### src/rtl/cof_loader_if.sv
`default_nettype none
// ============================================================================
// Module      : cof_loader_if
// Description : Coefficient stream and active coefficient array bundle for
//               cof_loader. The master side is the host that writes
//               coefficients. The slave side is the loader.
// Revision    : 1.0 - initial release
// ============================================================================
interface cof_loader_if #(
  parameter int WIDTH    = 16,
  parameter int NUM_TAPS = 51
);
  logic                    start;
  logic                    cof_valid;
  logic signed [WIDTH-1:0] cof_data;
  logic                    cof_ready;
  logic signed [WIDTH-1:0] data_out [0:NUM_TAPS-1];
  logic                    busy;
  logic                    done;

  modport master (
    output start, cof_valid, cof_data,
    input  cof_ready, data_out, busy, done
  );

  modport slave (
    input  start, cof_valid, cof_data,
    output cof_ready, data_out, busy, done
  );
endinterface
`default_nettype wire

### src/rtl/cof_loader.sv
`default_nettype none
// ============================================================================
// Module      : cof_loader
// Description : Runtime coefficient writer for the symmetric FIR pipeline.
//               Coefficients arrive one per beat over a valid/ready stream.
//               They are staged in a shadow bank and committed atomically to
//               the active array, so the FIR never sees a partial set.
// Options     : COF_SYMMETRIC_EN - load only the first half of the taps
//               (including the centre tap) and mirror it at commit.
// Revision    : 1.0 - initial release
// ============================================================================
module cof_loader #(
  parameter int WIDTH    = 16,
  parameter int NUM_TAPS = 51
) (
  input  logic         clk,
  input  logic         rst,
  cof_loader_if.slave  bus
);

  localparam int IDX_W = $clog2(NUM_TAPS);
`ifdef COF_SYMMETRIC_EN
  localparam int N_LOAD = (NUM_TAPS + 1) / 2;
`else
  localparam int N_LOAD = NUM_TAPS;
`endif
  localparam logic [IDX_W-1:0] LAST_IDX = IDX_W'(N_LOAD - 1);

  typedef enum logic [1:0] {
    S_IDLE   = 2'd0,
    S_LOAD   = 2'd1,
    S_COMMIT = 2'd2
  } state_t;

  state_t                  state_q, state_d;
  logic [IDX_W-1:0]        idx_q, idx_d;
  logic                    beat_acc;
  logic                    ready;
  logic                    busy_q, done_q;
  logic signed [WIDTH-1:0] shadow_q [0:N_LOAD-1];
  logic signed [WIDTH-1:0] data_q   [0:NUM_TAPS-1];

  // Source shadow entry for each tap. In symmetric mode the upper half of
  // the array mirrors the lower half.
  function automatic int tap_src(input int tap);
`ifdef COF_SYMMETRIC_EN
    return (tap < N_LOAD) ? tap : (NUM_TAPS - 1 - tap);
`else
    return tap;
`endif
  endfunction

  // Next-state, index and handshake decode
  always_comb begin
    state_d  = state_q;
    idx_d    = idx_q;
    beat_acc = 1'b0;
    ready    = 1'b0;
    case (state_q)
      S_IDLE: begin
        if (bus.start) begin
          state_d = S_LOAD;
          idx_d   = '0;
        end
      end
      S_LOAD: begin
        ready = 1'b1;
        if (bus.start) begin
          // Restart: the beat offered in this cycle is dropped
          idx_d = '0;
        end else if (bus.cof_valid) begin
          beat_acc = 1'b1;
          idx_d    = idx_q + IDX_W'(1);
          if (idx_q == LAST_IDX) begin
            state_d = S_COMMIT;
          end
        end
      end
      S_COMMIT: begin
        state_d = S_IDLE;
      end
      default: begin
        state_d = S_IDLE;
      end
    endcase
  end

  // State and beat index registers
  always_ff @(posedge clk or posedge rst) begin
    if (rst) begin
      state_q <= S_IDLE;
      idx_q   <= '0;
    end else begin
      state_q <= state_d;
      idx_q   <= idx_d;
    end
  end

  // Registered status: busy follows the state being entered; done marks the first cycle after commit
  always_ff @(posedge clk or posedge rst) begin
    if (rst) begin
      busy_q <= 1'b0;
      done_q <= 1'b0;
    end else begin
      busy_q <= (state_d != S_IDLE);
      done_q <= (state_q == S_COMMIT);
    end
  end

  // Shadow bank: capture accepted beats bit-exact at the current index
  always_ff @(posedge clk or posedge rst) begin
    if (rst) begin
      for (int k = 0; k < N_LOAD; k++) begin
        shadow_q[k] <= '0;
      end
    end else begin
      for (int k = 0; k < N_LOAD; k++) begin
        if (beat_acc && (idx_q == IDX_W'(k))) begin
          shadow_q[k] <= bus.cof_data;
        end
      end
    end
  end

  // Active array: the whole set is updated together in the COMMIT cycle only
  always_ff @(posedge clk or posedge rst) begin
    if (rst) begin
      for (int i = 0; i < NUM_TAPS; i++) begin
        data_q[i] <= '0;
      end
    end else if (state_q == S_COMMIT) begin
      for (int i = 0; i < NUM_TAPS; i++) begin
        data_q[i] <= shadow_q[tap_src(i)];
      end
    end
  end

  assign bus.cof_ready = ready;
  assign bus.busy      = busy_q;
  assign bus.done      = done_q;
  assign bus.data_out  = data_q;

endmodule
`default_nettype wire

### src/flat_wrapper.sv
// flat-port wrapper written by rule: the top's interface ports become plain ports
module cof_loader_flat 
#(
  parameter int WIDTH    = 16,
  parameter int NUM_TAPS = 51
)
  (clk, rst, bus_start, bus_cof_valid, bus_cof_data, bus_cof_ready, bus_data_out, bus_busy, bus_done);
  cof_loader_if #(.WIDTH(WIDTH), .NUM_TAPS(NUM_TAPS)) bus_i ();
  input  logic clk;
  input  logic rst;
  input wire logic [$bits(bus_i.start)-1:0] bus_start;
  input wire logic [$bits(bus_i.cof_valid)-1:0] bus_cof_valid;
  input wire logic [$bits(bus_i.cof_data)-1:0] bus_cof_data;
  output wire logic [$bits(bus_i.cof_ready)-1:0] bus_cof_ready;
  output wire logic [$bits(bus_i.data_out)-1:0] bus_data_out;
  output wire logic [$bits(bus_i.busy)-1:0] bus_busy;
  output wire logic [$bits(bus_i.done)-1:0] bus_done;
  assign bus_i.start = bus_start;
  assign bus_i.cof_valid = bus_cof_valid;
  assign bus_i.cof_data = bus_cof_data;
  assign bus_cof_ready = bus_i.cof_ready;
  assign bus_data_out = {>>{bus_i.data_out}};
  assign bus_busy = bus_i.busy;
  assign bus_done = bus_i.done;
  cof_loader #(.WIDTH(WIDTH), .NUM_TAPS(NUM_TAPS)) u_core (.clk(clk), .rst(rst), .bus(bus_i));
endmodule
### config.mk
export PLATFORM = asap7
export DESIGN_NAME = cof_loader_flat
export DESIGN_NICKNAME = d
export VERILOG_FILES = /design/src/rtl/cof_loader_if.sv /design/src/rtl/cof_loader.sv /design/src/flat_wrapper.sv
export SDC_FILE = /design/constraint.sdc
export NUM_CORES = 2
export LEC_CHECK = 0
export ABC_AREA = 0
export ABC_CLOCK_PERIOD_IN_PS = 6960
export BUFFER_PORTS_ARGS = -buffer_cell BUFx2_ASAP7_75t_R
export CORE_ASPECT_RATIO = 1.25
export CORE_UTILIZATION = 35
export CORNER = BC
export CTS_CLUSTER_DIAMETER = 15
export DETAILED_ROUTE_END_ITERATION = 10
export SETUP_SLACK_MARGIN = 20.0
export SLEW_MARGIN = 30
export SYNTH_ARGS = -nofsm -noshare
export SYNTH_HDL_FRONTEND = slang
export SYNTH_SLANG_ARGS = --single-unit
export TNS_END_PERCENT = 5
### constraint.sdc
# times in ps, capacitances in fF
create_clock -name clk -period 6960 [get_ports clk]
set_input_delay 348 -clock clk [delete_from_list [all_inputs] [get_ports clk]]
set_output_delay 348 -clock clk [all_outputs]
set_load 5 [all_outputs]
# After elaboration in Yosys (flattened, before gate mapping)
# Cells that the tools add are included.
# Widths: inputs -> output; s select.
[word_totals]
reg_bits = 1642
input_bits = 20
output_inout_bits = 819
wordCells = 230
[op_classes]
add_sub_neg = 1
eq_ne = 54
mux = 13
reduce_logical = 56
[ops]
columns = ["op", "count"]
rows = [
  ["$eq 6x6->1 const B", 19],
  ["$eq 6x5->1 const B", 16],
  ["$logic_and 1x1->1", 51],
  ["$eq 6x4->1 const B", 8],
  ["$eq 6x3->1 const B", 4],
  ["$mux 6", 3],
  ["$eq 6x2->1 const B", 2],
  ["$pmux 6 s2", 1],
  ["$mux 2", 4],
  ["$add 6x1->6 const B", 1],
  ["$eq 6x1->1 const B", 1],
  ["$logic_not 6->1", 1],
  ["$mux 1", 4],
  ["$pmux 2 s2", 1],
  ["$reduce_bool 2->1", 2],
  ["$ne 3x3->1 const B", 1],
  ["$reduce_and 3->1", 1],
  ["$eq 2x1->1 const B", 1],
  ["$eq 2x2->1 const B", 1],
  ["$logic_not 2->1", 1],
  ["$ne 2x2->1 const B", 1],
]

# Depth between registers and ports, before layout
[logic_depth]
depth_word = 6
mapped_depth = 8
mapped_depth_nobuf = 5

# Worst setup path before layout
# No wires, ideal clock.
[synth_path]
path_type = "register to output"
start = "register u_core.state_q[0]"
end = "output bus_cof_ready"
arrival_time_ps = 168.0
t_required_ps = 6612.0
setup_slack_ps = 6444.0
stages_incl_launch_ff = 7
n_path_buf = 4
cell_sequence = "DFFASRHQNx1 BUFx3 INVx2 BUFx2 BUFx2 BUFx2 AND2x2"
[synth_via]
elab_chain_cells = 2
[synth_lines]
columns = ["element", "line_no", "text"]
rows = [
  ["from (decl)", "cof_loader.sv:35", "state_t state_q, state_d;"],
  ["from (signal assigned)", "cof_loader.sv:94", "state_q <= state_d;"],
  ["$eq 2x1->1", "cof_loader.sv:59", "case (state_q)"],
  ["$mux 1", "cof_loader.sv:59", ""],
  ["to (decl)", "flat_wrapper.sv:14", "output wire logic [$bits(bus_i.cof_ready)-1:0] bus_cof_ready;"],
]
# Every way passes these cells.

# Worst setup path in the final report
[layout_path]
start = "input bus_cof_valid"
end = "register u_core.shadow_q[587] (netlist name)"
[layout_via]
elab_chain_cells = 4
[layout_lines]
columns = ["element", "line_no", "text"]
rows = [
  ["from (decl)", "flat_wrapper.sv:12", "input wire logic [$bits(bus_i.cof_valid)-1:0] bus_cof_valid;"],
  ["$mux 1", "cof_loader.sv:71", "end else if (bus.cof_valid) begin"],
  ["$mux 1", "cof_loader.sv:68", "if (bus.start) begin"],
  ["$mux 1", "cof_loader.sv:59", ""],
  ["$logic_and 1x1->1", "cof_loader.sv:118", "if (beat_acc && (idx_q == IDX_W'(k))) begin"],
  ["to (signal, indexed assignment)", "cof_loader.sv:119", "shadow_q[k] <= bus.cof_data;"],
  ["to (decl)", "cof_loader.sv:40", "logic signed [WIDTH-1:0] shadow_q [0:N_LOAD-1];"],
]
# Every way passes these cells.
# A chain may end at the register's enable or synchronous reset.

==> flow_summary.toml <==
[setup_path]
critPathCaptureType = "flop"
crit_fanout = 85
arrival_ps = 835
cp_slowest_cell = "NOR2x1"
slowest_delay_ps = 75
path_buf_inv = 4
critPathKind = "primary input to flop"
cp_cell_sequence = "BUFx2 -> INVx2 -> OR5x2 -> BUFx6f -> BUFx6f -> NOR2x1 -> OA21x2"
crit_required_ps = 7025
crit_path_start_kind = "primary input"
path_delay_family = "simple AND/OR/NAND/NOR gates"
cpMostUsedCell = "BUFx6f"

[synthesis]
synth.distinct_cells = 31
synth_area_um2 = 1070
avgSynthCellArea_um2 = 0.147
syn_inst = 7273
ys_seq_area_share_pct = 58.2
ys_async_sr_fraction_pct = 100
ys_ff_latch = 1642
synthFlopType = "DFFASRHQNx1"
ys_warn_count = 1

[routing]
vias_per_cell = 7.75
totalWireLength_mm = 31.0
drt-initial-drc-count = 2119
drtAntennaViolNets = 0
dr.pass1.iters = 5
wl_per_cell_um = 3.11
route.detailed.drc = 0
num_vias = 77200

[power_and_ir_drop]
finalPower_w = 0.000753
peakVddDrop_uv = 465
powerDensity_nw_per_um2 = 607
p_leak_nw = 567

[timing]
tightest_slew_ps = 265
fin_crit_sh_pct = 11.1
drv_slew = 0
fin_setup_tns_ps = 0
setup_slack_ps = 6190
min_period_ps = 770
max-slew-margin-rel_pct = 17.2
hold_viol = 0
max_freq_ghz = 1.30
setup_violations = 0
rsz0062_at_grt = "false"
finClkSkew_ps = 15.8

[clock_tree]
clock_sinks = 1642
post-cts-setup-buffers = 0
hold_buffers = 0
cts-resized-gates = 0
clkTransAtPathRegs_ps = 15
ctsRootBufferMaster = "BUFx16f"
cts_tree = "done"
clk_latency_ps = 92
cts.path.max_buffers = 3
numCtsBuffers = 84
htreeDepth = 3

[place]
io_buffers = 838
hpwl_mm = 19.3
dp_slack_ps = 6190
gp_congestion = 0.573

[grt]
use_m4_pct = 3.07
grt_util_m2_pct = 27.6
grt_pass1_vias = 64900
grtUsagem3_pct = 21.4
grt_first_pass_wirelength_mm = 43.7
grt_use_total_pct = 10.9
grt_start_max_net_pins = 137
busiest_layer = "M2"
globalRouteOverflowTotal = 0

[floorplanning]
die_area_um2 = 3280
die_y_um = 63.8
num_rows = 228
coreArea_um2 = 3040
initial_core_util_pct = 35.2
die_x_um = 51.5
ios = 839

[final_layout]
synthToLayoutAreaGrowth_pct = 15.9
drive_gt1_share_pct = 30.0
nets = 9341
final_cell_mix = "DFFASRHQNx1, TIEHIx1, OA21x2"
n_antenna_cell = 0

[run_status]
status = "complete, no violations"

[job]
maxCapViolCount = 0

[min_path]
hold_path.class = "flop to flop"
## synthesized netlist by cell type, types with 2 or more instances
| library cell | n | area, um2 |
|---|---|---|
| OAI21x1 | 18 | 2.10 |
| BUFx3 | 58 | 5.07 |
| OR5x1 | 3 | 0.350 |
| NOR2x1 | 13 | 1.14 |
| BUFx6f | 7 | 1.02 |
| NOR3x1 | 7 | 1.12 |
| INVx1 | 1608 | 70.3 |
| BUFx2 | 571 | 41.6 |
| AND2x2 | 3 | 0.262 |
| OR3x1 | 1304 | 114 |
| BUFx12f | 4 | 1.05 |
| BUFx4f | 5 | 0.583 |
| AND3x1 | 2 | 0.175 |
| NAND2x1 | 53 | 4.64 |
| DFFASRHQNx1 | 1642 | 622 |
| AOI21x1 | 4 | 0.467 |
| OR2x2 | 4 | 0.350 |
| INVx2 | 4 | 0.233 |
| OR4x1 | 269 | 27.5 |
| AND4x1 | 2 | 0.204 |
| AO21x1 | 18 | 1.57 |
| OA21x2 | 1636 | 167 |
| OA211x2 | 2 | 0.233 |
| NOR2x2 | 21 | 3.06 |
| NOR3x2 | 9 | 2.62 |
## area by class of cell
class,count,area (um2)
Clock inverter,35,5.06
Tie cell,1642,71.8
Sequential cell,1642,622
Multi-Input combinational cell,3371,328
Tap cell,571,16.7
Inverter,1613,70.8
Fill cell,14500,1800
Timing Repair Buffer,967,83.1
Clock buffer,118,42.8
## report_power, final
part / leakage [nW] / internal (W) / total, W / switching [W]
clock: 47.0 / 0.000189 / 0.000321 / 0.000133
sequential: 180 / 0.000289 / 0.000299 / 0.00000999
combinational: 340 / 0.0000476 / 0.000133 / 0.0000850
## stage by stage
step | hold WS [ps] | util (%) | cells | cell area [um2]
2_1_floorplan | 38.1 | - | 8914 | 1140
3_3_place_gp | 40.2 | 38.8 | 9767 | 1180
3_5_place_dp | 40.1 | 38.8 | 9772 | 1180
4_1_cts | 37.7 | 40.4 | 9925 | 1230
5_1_grt | 41.2 | 40.8 | 9959 | 1240
6_report | 40.8 | 40.8 | 9959 | 1240
## cells by family (layout without fill, tap and decap cells)
logic type	Yosys count	count (layout)	share of synthesized area, %
buffers and inverters	2259	2733	11.2
DFF	1642	1642	58.2
AOI/OAI and AO/OA	1679	1679	16.0
other	1	1642	0.00409
and+or+nand+nor	1692	1692	14.6
## registers in the layout, summed over array words and instances, names as in the netlist
register             cells
u_core.bus.data_out    816
u_core.shadow_q        816
u_core.idx_q             6
u_core.state_q           2
u_core.bus.busy          1
u_core.bus.done          1
## path summary, 6_finish.rpt
check	from	end	slack, ps	cells after the start
worst max-delay path	bus_cof_valid	u_core.shadow_q[587]$_DFFE_PP0P_	6190	7
worst min-delay path	u_core.bus.data_out[47]$_DFFE_PP0P_	u_core.bus.data_out[47]$_DFFE_PP0P_	41	1
worst max register to register	u_core.state_q[1]$_DFF_PP0_	u_core.shadow_q[587]$_DFFE_PP0P_	6317	7
worst min register to register	u_core.bus.data_out[47]$_DFFE_PP0P_	u_core.bus.data_out[47]$_DFFE_PP0P_	41	1
max in group asynchronous	rst	u_core.shadow_q[230]$_DFFE_PP0P_	6258	8
min in group asynchronous	rst	u_core.shadow_q[690]$_DFFE_PP0P_	280	2
## metal layers
metal  routed length (um)  up-vias
M1                      -    25600
M2                  11800    44800
M3                  14600     6177
M4                   4000      587
M5                    610        0
M6                      0        0
M7                      0        -
(Power assumes the default switching activity.)
